==> config.mk <==
export PLATFORM = ihp-sg13g2
export DESIGN_NAME = serial_arb_shifter
export DESIGN_NICKNAME = d
export VERILOG_FILES = /design/src/rtl/serial_arb_shifter.sv
export SDC_FILE = /design/constraint.sdc
export NUM_CORES = 1
export LEC_CHECK = 0
export BUFFER_PORTS_ARGS = -buffer_cell sg13g2_buf_2
export CORE_AREA = 25 25 88 91
export DETAILED_ROUTE_END_ITERATION = 10
export DIE_AREA = 0 0 113 116
export PLACE_DENSITY = 0.68
export SYNTH_ARGS = -nofsm -noshare
export SYNTH_HDL_FRONTEND = slang
export SYNTH_SLANG_ARGS = --single-unit
==> constraint.sdc <==
create_clock -name Clock -period 1.1 [get_ports Clock]
set_input_delay 0.165 -clock Clock [delete_from_list [all_inputs] [get_ports Clock]]
set_output_delay 0.165 -clock Clock [all_outputs]
set_load 0.02 [all_outputs]
==> src/rtl/serial_arb_shifter.sv <==
// serial_arb_shifter: two-requester round-robin arbiter feeding a parallel-load,
// MSB-first serial shifter. Every output is registered; Sout_d is Sout delayed
// by one more cycle for a downstream second register stage.
module serial_arb_shifter #(
  parameter int WIDTH = 8
) (
  input  logic             Clock,
  input  logic             Resetn,
  input  logic             Req0,
  input  logic [WIDTH-1:0] Data0,
  input  logic             Req1,
  input  logic [WIDTH-1:0] Data1,
  output logic             Gnt0,
  output logic             Gnt1,
  output logic             Busy,
  output logic             Owner,
  output logic             Sout,
  output logic             Valid,
  output logic             Done,
  output logic             Sout_d
);
  localparam int CW = (WIDTH > 2) ? $clog2(WIDTH) : 1;

  typedef enum logic {IDLE, SHIFT} state_t;

  state_t           state, state_nx;
  logic [WIDTH-1:0] sreg, sreg_nx;
  logic [CW-1:0]    cnt, cnt_nx;
  logic             last, last_nx;
  logic             win;
  logic             gnt0_nx, gnt1_nx, busy_nx, owner_nx, sout_nx, valid_nx, done_nx;

  // Next-state and next-output decode: arbitration in IDLE, shifting in SHIFT.
  always_comb begin
    state_nx = state;
    sreg_nx  = sreg;
    cnt_nx   = cnt;
    last_nx  = last;
    gnt0_nx  = 1'b0;
    gnt1_nx  = 1'b0;
    busy_nx  = 1'b0;
    owner_nx = Owner;
    sout_nx  = 1'b0;
    valid_nx = 1'b0;
    done_nx  = 1'b0;
    // On a tie the requester that was not granted last wins; otherwise the lone requester.
    win      = (Req0 && Req1) ? ~last : Req1;
    case (state)
      IDLE: begin
        if (Req0 || Req1) begin
          sreg_nx  = win ? Data1 : Data0;
          sout_nx  = sreg_nx[WIDTH-1];
          gnt0_nx  = ~win;
          gnt1_nx  = win;
          owner_nx = win;
          last_nx  = win;
          valid_nx = 1'b1;
          busy_nx  = 1'b1;
          cnt_nx   = CW'(WIDTH - 1);
          state_nx = SHIFT;
        end
      end
      SHIFT: begin
        if (cnt == '0) begin
          // Word fully presented; drop back to IDLE for one arbitration cycle.
          state_nx = IDLE;
        end else begin
          sreg_nx  = {sreg[WIDTH-2:0], 1'b0};
          sout_nx  = sreg[WIDTH-2];
          valid_nx = 1'b1;
          busy_nx  = 1'b1;
          done_nx  = (cnt == CW'(1));
          cnt_nx   = cnt - CW'(1);
        end
      end
      default: state_nx = IDLE;
    endcase
  end

  // State, datapath and output registers with synchronous active-low reset.
  always_ff @(posedge Clock) begin
    if (!Resetn) begin
      state  <= IDLE;
      sreg   <= '0;
      cnt    <= '0;
      last   <= 1'b1;
      Gnt0   <= 1'b0;
      Gnt1   <= 1'b0;
      Busy   <= 1'b0;
      Owner  <= 1'b0;
      Sout   <= 1'b0;
      Valid  <= 1'b0;
      Done   <= 1'b0;
      Sout_d <= 1'b0;
    end else begin
      state  <= state_nx;
      sreg   <= sreg_nx;
      cnt    <= cnt_nx;
      last   <= last_nx;
      Gnt0   <= gnt0_nx;
      Gnt1   <= gnt1_nx;
      Busy   <= busy_nx;
      Owner  <= owner_nx;
      Sout   <= sout_nx;
      Valid  <= valid_nx;
      Done   <= done_nx;
      Sout_d <= Sout;
    end
  end
endmodule

**Yosys cells after proc, flatten, opt, wreduce, memory -nomap -nowiden**

Index checks and enable logic that the tools add are counted.

- Bitwise operators: 5
- Reductions and logical operators: 7
- Multiplexer cells: 14
- $add $sub $neg: 1
- Equality and inequality tests: 3

Operators with widths:

| cell | count |
|---|---|
| 2-to-1 mux 7 bit | 2 |
| one-hot mux 7 bit (2 select lines) | 1 |
| 2-to-1 mux 8 bit | 1 |
| 2-to-1 mux 3 bit | 2 |
| one-hot mux 3 bit (2 select lines) | 1 |
| OR reduction 3 bit | 2 |
| 2-to-1 mux 1 bit | 5 |
| inverter 1 bit | 5 |
| inequality test 2 bit, second input constant | 2 |
| one-hot mux 1 bit (2 select lines) | 2 |
| AND reduction 2 bit | 2 |
| == test 3 x 1 -> 1 bit, second input constant | 1 |
| logical NOT 3 bit | 1 |
| subtractor 3 x 1 -> 3 bit, second input constant | 1 |
| logical AND 1 bit | 1 |
| logical OR 1 bit | 1 |

- Bits in registers: 18
- Word-level logic and storage cells: 40

**Depth between registers and ports, before layout**

Gate-level depths: netlist of run 1.

- Depth after elaboration: 5
- Depth in mapped cells: 5

**Worst setup path before layout of run 1**

OpenSTA, ideal clock, no wires.

- Path kind: register -> register
- From: reg state
- To: reg sreg[1]
- Slack: 0.218 ns
- Stages on the path, launching flop included: 6
- Library setup time: 0.128 ns
- Data required time: 0.972 ns
- Arrival: 0.754 ns
- Period minus slack after synthesis: 0.882 ns
- Path through: dfrbpq_1 nor2b_2 a21o_2 buf_8 nand3_1 o21ai_1

- Cells in the longest elaborated chain, start to end: 3
- Elaborated cells on any way between the ends: 5
- Those cells by class: eq/ne (2); mux (1); bitwise (1); reduce/logical (1)

Ends and longest elaborated chain:

| element | line | source |
|---|---|---|
| from (decl) | 26 | `state_t state, state_nx;` |
| from (signal assigned) | 96 | `state <= state_nx;` |
| inverter 1 bit (no line) | n/a |  |
| inequality test 2 bit (no line) | n/a |  |
| AND reduction 2 bit (no line) | n/a |  |
| to (signal assigned) | 97 | `sreg <= sreg_nx;` |
| to (decl) | 27 | `logic [WIDTH-1:0] sreg, sreg_nx;` |

Several ways; a longest one is shown, not always the timed one.
A chain may end at the register's enable or synchronous reset.

**Worst setup path after layout of run 1**

- From: reg state
- To: reg cnt[1]

- Cells in the longest elaborated chain, start to end: 3
- Elaborated cells on any way between the ends: 5
- Those cells by class: eq/ne (2); mux (1); bitwise (1); reduce/logical (1)

Ends and longest elaborated chain:

| element | line | source |
|---|---|---|
| inverter 1 bit (no line) | n/a |  |
| inequality test 2 bit (no line) | n/a |  |
| AND reduction 2 bit (no line) | n/a |  |
| to (signal assigned) | 98 | `cnt <= cnt_nx;` |
| to (decl) | 28 | `logic [CW-1:0] cnt, cnt_nx;` |

Several ways; a longest one is shown, not always the timed one.

==> results of run 1 <==
==> registers in the layout (all words and copies together), names as in the netlist <==
register / count
sreg: 7
cnt: 3
Done: 1
Gnt0: 1
Gnt1: 1
Owner: 1
Sout: 1
Sout_d: 1
last: 1
state: 1
==> metrics by stage <==
step                worst slack, ps  util, %  hold slack [ps]  cell area (sq um)  instances
finish                          187     54.1              165               2170        160
detailed placement              178     52.7              273               2110        153
global placement                207     52.7              267               2110        153
CTS                             174     54.1              157               2170        160
global route                    103     54.1              144               2170        160
floorplan                       218        -              253               1870        124
==> kinds of logic (layout without fill, tap and decap cells) <==
family          after synthesis  in the layout  synth area share [%]
compound gates               25             25                  16.0
flops                        18             18                  50.4
buf+inv                       9             45                  4.77
other cells                   1             18                 0.415
simple gates                 54             54                  28.4
==> power by group through the flow <==
stage / combinational [mW] / sequential (mW) / clock [mW]
2_1_floorplan: 0.144 / 0.992 / 0
3_3_place_gp: 0.211 / 0.987 / 0
3_5_place_dp: 0.215 / 0.989 / 0
4_1_cts: 0.215 / 0.975 / 0.252
5_1_grt: 0.239 / 0.979 / 0.287
6_report: 0.215 / 0.975 / 0.241
==> metal layers <==
layer,GRT usage [%],vias to the layer above,wire [um]
Metal4,0,0,41
Metal5,0,-,0
Metal1,-,478,-
Metal3,5.46,12,1330
Metal2,10.9,355,2150
==> layout by cell type (no fill, tap or decap), types with 2 or more instances in the layout <==
cell type  instances
buf_2             33
dfrbpq_1          18
tiehi             18
nand3_1           14
nand2b_1          12
o21ai_1           10
nor2_1             9
and2_1             9
buf_1              8
a221oi_1           7
inv_1              4
a21oi_1            4
nand2_1            2
nand2_2            2
a22oi_1            2
nor4_1             2
==> final cells by class <==
class / count / area [sq um]
multi-input cells: 79 / 777
repair buffers: 36 / 312
inverters: 2 / 10.9
flip-flops and latches: 18 / 882
tie cells: 18 / 131
fillers: 260 / 1840
clock buffers: 5 / 45.4
clock inverters: 2 / 10.9
==> path summary, 6_finish.rpt <==
path / from / endpoint / cells past startpoint
max: state$_SDFF_PN0_ / cnt[1]$_SDFFE_PN0P_ / 4
min: Resetn / sreg[3]$_SDFFE_PN0P_ / 3
max reg2reg: state$_SDFF_PN0_ / cnt[1]$_SDFFE_PN0P_ / 4
min reg2reg: cnt[2]$_SDFFE_PN0P_ / Done$_SDFF_PP0_ / 1
==> worst max-delay path, cell delays in order (launching register included) <==
cell and delay (ps):
dfrbpq_1 230, nor2b_2 120, a21oi_2 200, nand2b_2 80
a221oi_1 150
==> reports/qor.yml, run 1 <==
yosysTopAreaCell: "dfrbpq_1"
cts_sinks: 18
pwr-share-clk_pct: 16.8
setup_violations: 0
antenna_left: 0
cts_hold_buf: 0
crit_arrival_ps: 950
cap_violations: 0
syn_area_per_cell_sq_um: 16.3
grt_pass1_vias: 880
coreArea_sq_um: 4010
p_sw_mw: 0.288
nets: 180
ys_seq_elements: 18
p_total_mw: 1.43
fmax_mhz: 1090
io_pins: 28
grt_usage_pct: 3.95
drv_fanout: 0
die_x_um: 113
path_clk_slew_ps: 60
ir_drop_uv: 3200
netlist_top_cells_area: "dfrbpq_1, nand3_1, nand2b_1, a221oi_1, o21ai_1"
post_drt_wl_per_cell_um: 22.0
startpoint_type: "register"
p_int_mw: 1.14
dpl.hpwl_mm: 2.84
cts_tree: "done"
vias: 845
hp-class: "in2reg"
power_density_nw_per_um2: 660
cts_resized: 0
synthCells: 107
drtPass1Iterations: 4
drive_gt1_share_pct: 25.0
ys_warn_count: 1
status: "complete, no violations"
syn_area_sq_um: 1750
cts_max_path_buffers: 2
cts-root-buf: "buf_2"
power_leakage_nw: 118
row_count: 17
post-route-period-util_pct: 83.0
place_congestion: 0.489
grt_antenna_before_repair: 0
drt_iter0_markers: 51
seqPwrFrac_pct: 68.1
crit_path_end_kind: "register"
grt_first_pass_wirelength_mm: 5.57
crit_required_ps: 1140
setup_tns_ps: 0
reg2reg_setup_slack_ps: 190
synth.distinct_cells: 23
route.detailed.drc: 0
yosysTopAreaCellShare_pct: 50.4
fp.dieH_um: 116
relSlewSlack_pct: 91.6
synthTopCellsByCount: "dfrbpq_1, nand3_1, nand2b_1"
cts_buffers: 5
ys.flop_type: "dfrbpq_1"
hold_viol_final: 0
grt_max_degree: 9
cts_htree_levels: 2
grt.overflow.total: 0
io_buffers: 27
tightest_slew_ps: 211
yosysMostFrequentCell: "dfrbpq_1"
start_util_pct: 43.6
slew_violations: 0
taps: 0
seq_area_frac_synth_pct: 50.4
fin_skew_ps: 10.8
p_comb_share_pct: 15.0
num_antenna_cells: 0
worstPathMaxFanout: 8
clk_latency_ps: 190
dieArea_sq_um: 13100
via_per_inst: 5.28
p_sw_share_pct: 20.1
cts_setup_buffers: 0
wl_mm: 3.52
syn_to_final_growth_pct: 24.0
worstSetupPathType: "reg2reg"
finalCriticalPeriod_ps: 913
rsz0062_at_grt: "no"
Note: power is estimated with default switching activity, not from simulation.
==> run 2, diff against run 1 <==
ABC_AREA = 1   (was default)
PLACE_DENSITY = 0.67   (was 0.68)
clock period = 0.85 ns   (was 1.1 ns; I/O delays follow)
==> run 2 against run 1 <==
- non-clock buffer count increased by 17
- critical path type is now reg2out
- clock skew grew 2.1 ps
- clock-buffer cell count is 1 higher
- area after synthesis decreased by 2.1%
- hold slack got worse by 24 ps
- core utilization increased by 6.4 points
- critical endpoint is now Valid
- largest power group unchanged
- final cell count grew 24%
- clock power up 40%
- global-route usage increased by 0.29 points
==> reports/qor.yml, run 2 <==
cts_htree_levels: 2  # unchanged
drtPass1Iterations: 4  # unchanged
place_congestion: 0.471  # was 0.489
io_pins: 28  # unchanged
reg_top3: "sreg: 7 flops, cnt: 3 flops"  # unchanged
largest_reg_flops: 7  # unchanged
grt_first_pass_wirelength_mm: 5.90  # was 5.57 mm
post_drt_wl_per_cell_um: 18.9  # was 22.0 um
fin_skew_ps: 12.9  # was 10.8 ps
setup_violations: 0  # unchanged
crit_arrival_ps: 710  # was 950 ps
cts_sinks: 18  # unchanged
drv_fanout: 0  # unchanged
ys.flop_type: "dfrbpq_1"  # unchanged
crit_path_end_kind: "primary output"  # was register
syn_area_sq_um: 1710  # was 1750 sq um
seq_area_frac_synth_pct: 51.5  # was 50.4%
coreArea_sq_um: 4010  # unchanged
grt_pass1_vias: 977  # was 880
worstPathMaxFanout: 8  # unchanged
row_count: 17  # unchanged
ys_seq_elements: 18  # unchanged
ys_warn_count: 1  # unchanged
drive_gt1_share_pct: 30.2  # was 25.0%
grt_usage_pct: 4.24  # was 3.95%
hold_slack_ps: 141  # was 165 ps
grt.overflow.total: 0  # unchanged
top_register: "sreg"  # unchanged
synth.distinct_cells: 15  # was 23
crit_required_ps: 720  # was 1140 ps
path_clk_slew_ps: 70  # was 60 ps
cts_max_path_buffers: 2  # unchanged
yosysTopAreaCellShare_pct: 51.5  # was 50.4%
tightest_slew_ps: 181  # was 211 ps
cts_tree: "done"  # unchanged
slew_violations: 0  # unchanged
cts_hold_buf: 0  # unchanged
startpoint_type: "register"  # unchanged
via_per_inst: 4.68  # was 5.28
start_util_pct: 42.7  # was 43.6%
worstSetupPathType: "reg2out"  # was reg2reg
final_cell_mix: "buf_2, nand2_1, nor2_1, tiehi"  # was buf_2, dfrbpq_1, tiehi, nand3_1, nand2b_1
yosysTopAreaCell: "dfrbpq_1"  # unchanged
power_density_nw_per_um2: 833  # was 660 nW/um^2
dpl.hpwl_mm: 2.96  # was 2.84 mm
io_buffers: 27  # unchanged
die_x_um: 113  # unchanged
rsz0062_at_grt: "yes"  # was no
finalCriticalPeriod_ps: 842
hold_viol_final: 0  # unchanged
route.detailed.drc: 0  # unchanged
fmax_mhz: 1190
ir_drop_uv: 9790  # was 3200 uV
netlist_top_cells_area: "dfrbpq_1, nand2_1, nor2_1, nand3_1, nor3_1"  # was dfrbpq_1, nand3_1, nand2b_1, a221oi_1, o21ai_1
relSlewSlack_pct: 92.8  # was 91.6%
fp.dieH_um: 116  # unchanged
cts-root-buf: "buf_2"  # unchanged
dieArea_sq_um: 13100  # unchanged
syn_to_final_growth_pct: 41.6  # was 24.0%
clk_latency_ps: 210  # was 190 ps
hp-class: "in2reg"  # unchanged
status: "complete, no violations"  # unchanged
layout.cells.most_common: "buf_2"  # unchanged
cap_violations: 0  # unchanged
grt_max_degree: 9  # unchanged
synthCells: 124  # was 107
antenna_left: 0  # unchanged
synthTopCellsByCount: "nand2_1, nor2_1, dfrbpq_1"  # was dfrbpq_1, nand3_1, nand2b_1
yosysMostFrequentCell: "nand2_1"  # was dfrbpq_1
power_leakage_nw: 110  # was 118 nW
nets: 218  # was 180
vias: 931  # was 845
cts_buffers: 5  # unchanged
post-route-period-util_pct: 99.0
num_antenna_cells: 0  # unchanged
grt_antenna_before_repair: 0  # unchanged
syn_area_per_cell_sq_um: 13.8  # was 16.3 sq um
dpl.cell_count: 186  # was 153
taps: 0  # unchanged
fin_cells: 199  # was 160
wl_mm: 3.77  # was 3.52 mm
drt_iter0_markers: 47  # was 51
run 2: changes by cell type after synthesis, sizes merged, moves of 7 or more:
cell,change
nand2b,-7
nor2,+14
a221oi,-7
inv,+9
nand2,+29
and2,-9
run 2: cell type report:
class,instances,area [sq um]
fill,230,1580
sequential,18,885
multi-input combinational,91,786
timing repair buffer,53,488
tie,18,131
inverter,11,72.6
clock buffer,6,52.6
clock inverter,2,10.9
run 2: timing repair:
action,in CTS,in global routing
setup buffers,0,6
gates resized for setup,10,10
pin swaps,1,7
endpoints found under the setup margin,14,12
run 2: stage by stage:
stage / area, sq um / util [%] / power (mW) / setup TNS (ps) / worst slack [ps]
CTS: 2350 / 58.6 / 2.01 / 0 / 2.43
finish: 2430 / 60.5 / 2.02 / 0 / 8.44
global route: 2430 / 60.5 / 2.14 / -545 / -62.6
global placement: 2250 / 56.1 / 1.64 / -569 / -98.7
detailed placement: 2250 / 56.1 / 1.65 / -496 / -98.9
floorplan: 1840 / - / 1.49 / -283 / -34.9
run 2: worst paths after layout:
path                          from              endpoint  slack [ps]  cells after the start
setup / recovery  state$_SDFF_PN0_                 Valid           8                      3
hold / removal            Data0[0]  sreg[0]$_SDFFE_PN0P_         140                      3
hold reg to reg    Sout$_SDFF_PN0_     Sout_d$_SDFF_PN0_         280                      2
setup reg to reg  state$_SDFF_PN0_  sreg[3]$_SDFFE_PN0P_          20                      7
run 2: power by group:
part	internal (mW)	switching, mW
sequential	1.25	0.0289
clock	0.137	0.201
combinational	0.188	0.217
run 2: metal layers:
| metal | global-route usage, % | up-vias | wire length, um |
|---|---|---|---|
| Metal5 | 0 | - | 0 |
| Metal4 | 0 | 0 | 30 |
| Metal3 | 5.66 | 4 | 1320 |
| Metal2 | 12.0 | 391 | 2420 |
| Metal1 | - | 536 | - |
run 2: kinds of logic after synthesis:
| kind of cell | after synthesis | share of synthesized area (%) |
|---|---|---|
| AND/OR/NAND/NOR | 80 | 37.1 |
| flip-flops | 18 | 51.5 |
| buffers and inverters | 14 | 4.98 |
| AO/OA/AOI/OAI | 11 | 6.04 |
| other | 1 | 0.424 |
run 2: critical path, stage by stage (launching register included):
cell and delay, ps:
dfrbpq_2 210, buf_2 110, buf_8 90, buf_2 100
==> run 3, diff against run 2 <==
CAP_MARGIN = 15   (was default)
clock period = 0.9 ns   (was 0.85 ns; I/O delays follow)
==> run 3 against run 2 <==
- clock power is 5% lower
- routed wire length is 4.0% higher
- via count increased by 0.86%
- sequential cell count unchanged
- final cell count down 1.5%
- sequential power is 5% lower
- design area decreased by 1.9%
- core utilization decreased by 1.1 points
- largest cell class unchanged
- largest power group unchanged
- hold slack worse by 23 ps
==> reports/qor.yml, run 3 (synthesis gave the netlist of run 2 again) <==
post_drt_wl_per_cell_um: 20.0  # was 18.9 um
hold_start: "Resetn"  # was Data0[0]
coreArea_sq_um: 4010  # unchanged
dpl.cell_count: 180  # was 186
critPathLaunch: "state$_SDFF_PN0_"  # unchanged
grt_first_pass_wirelength_mm: 6.00  # was 5.90 mm
drive_gt1_share_pct: 27.6  # was 30.2%
clk_latency_ps: 200  # was 210 ps
fin_skew_ps: 16.1  # was 12.9 ps
post_dp_cell_area_sq_um: 2190  # was 2250 sq um
cts-root-buf: "buf_2"  # unchanged
power_density_nw_per_um2: 798  # was 833 nW/um^2
grt_usage_pct: 4.31  # was 4.24%
tightest_slew_ps: 200  # was 181 ps
cts_sinks: 18  # unchanged
cts_htree_levels: 2  # unchanged
startpoint_type: "register"  # unchanged
die_x_um: 113  # unchanged
vias: 939  # was 931
final_area_sq_um: 2380  # was 2430 sq um
grt_max_degree: 9  # unchanged
hold_slack_ps: 118  # was 141 ps
dr_wl_metal3_mm: 1.37  # was 1.32 mm
start_util_pct: 42.7  # unchanged
cts_max_path_buffers: 2  # unchanged
reg_top3: "sreg: 7 flops, cnt: 3 flops"  # unchanged
path_clk_slew_ps: 60  # was 70 ps
worstSetupPathType: "reg2reg"  # was reg2out
slew_violations: 0  # unchanged
hp-class: "in2reg"  # unchanged
p_total_mw: 1.90  # was 2.02 mW
wl_mm: 3.92  # was 3.77 mm
relSlewSlack_pct: 92.0  # was 92.8%
final_cell_mix: "buf_2, nand2_1, nor2_1, tiehi, buf_1"  # was buf_2, nand2_1, nor2_1, tiehi
worstPathMaxFanout: 8  # unchanged
ir_drop_uv: 6580  # was 9790 uV
crit_path_end_kind: "register"  # was primary output
drv_fanout: 0  # unchanged
crit_required_ps: 980  # was 720 ps
fin_cells: 196  # was 199
top_register: "sreg"  # unchanged
layout.cells.most_common: "buf_2"  # unchanged
cts_tree: "done"  # unchanged
drt-metal2-wl_mm: 2.43  # was 2.42 mm
setup_tns_ps: 0  # unchanged
io_buffers: 27  # unchanged
cts_buffers: 5  # unchanged
top_layer: "Metal4"  # unchanged
drtPass1Iterations: 4  # unchanged
io_pins: 28  # unchanged
place_congestion: 0.511  # was 0.471
setup_violations: 0  # unchanged
route.detailed.drc: 0  # unchanged
wl_metal4_um: 115  # was 30 um
post-route-period-util_pct: 98.5
fillers: 232  # was 230
final_util_pct: 59.4  # was 60.5%
post-place-ws_ps: -26.8  # was -98.9 ps
antenna_left: 0  # unchanged
status: "complete, no violations"  # unchanged
finalCriticalPeriod_ps: 886
row_count: 17  # unchanged
fmax_mhz: 1130
nets: 215  # was 218
grt.overflow.total: 0  # unchanged
drt_iter0_markers: 53  # was 47
rsz0062_at_grt: "yes"  # unchanged
dpl.hpwl_mm: 3.00  # was 2.96 mm
finalWorstSetupSlack_ps: 13.9  # was 8.44 ps
power_leakage_nw: 112  # was 110 nW
cap_violations: 0  # unchanged
grt_antenna_before_repair: 0  # unchanged
via_per_inst: 4.79  # was 4.68
fp.dieH_um: 116  # unchanged
syn_to_final_growth_pct: 39.0  # was 41.6%
crit_arrival_ps: 970  # was 710 ps
dieArea_sq_um: 13100  # unchanged
hold_viol_final: 0  # unchanged
timing.rr.start: "state$_SDFF_PN0_"  # unchanged
num_antenna_cells: 0  # unchanged
grt_pass1_vias: 990  # was 977
taps: 0  # unchanged
largest_reg_flops: 7  # unchanged
-- run 3: cell types whose count changed in the layout (fill, tap and decap cells not counted), moves of 2 or more --
cell    previous run  this run
buf_2             40        36
buf_1             16        18
nor3_1             4         6
nor3_2             3         1
-- run 3: what timing repair did --
item / in CTS / in global routing
pin swaps: 1 / 7
endpoints found under the setup margin: 7 / 11
hold buffers: 0 / 0
setup buffers: 2 / 6
resized for setup: 6 / 11
-- run 3: path summary, 6_finish.rpt --
path	to	slack (ps)	cells after the start
max	sreg[6]$_SDFFE_PN0P_	10	8
min	Sout_d$_SDFF_PN0_	120	3
max reg2reg	sreg[6]$_SDFFE_PN0P_	10	8
min reg2reg	Sout_d$_SDFF_PN0_	270	2
-- run 3: metal layers --
layer   GRT usage, %  vias up
Metal2          11.7      391
Metal1             -      530
Metal4             0        0
Metal3          6.10       18
Metal5             0        -
-- run 3: where the power goes --
part           total (mW)  switching, mW  internal, mW
Sequential           1.21         0.0291          1.18
Clock               0.321          0.192         0.130
Combinational       0.371          0.205         0.167
Total                1.90          0.426          1.47
-- run 3: final cells by class --
class / count / area [sq um] / share of cell area, %
clock inverters: 2 / 10.9 / 0.457
multi-input cells: 91 / 777 / 32.6
flip-flops and latches: 18 / 885 / 37.2
tie cells: 18 / 131 / 5.49
clock buffers: 6 / 52.6 / 2.21
repair buffers: 50 / 452 / 19.0
inverters: 11 / 72.6 / 3.05
-- run 3: critical path, stage by stage (launching register included) --
cell and delay (ps):
dfrbpq_2 230, inv_4 40, buf_1 70, nor2_1 100, nor2_2 70, buf_8 90
nand2b_1 50, nand2_2 60, nor2_2 70
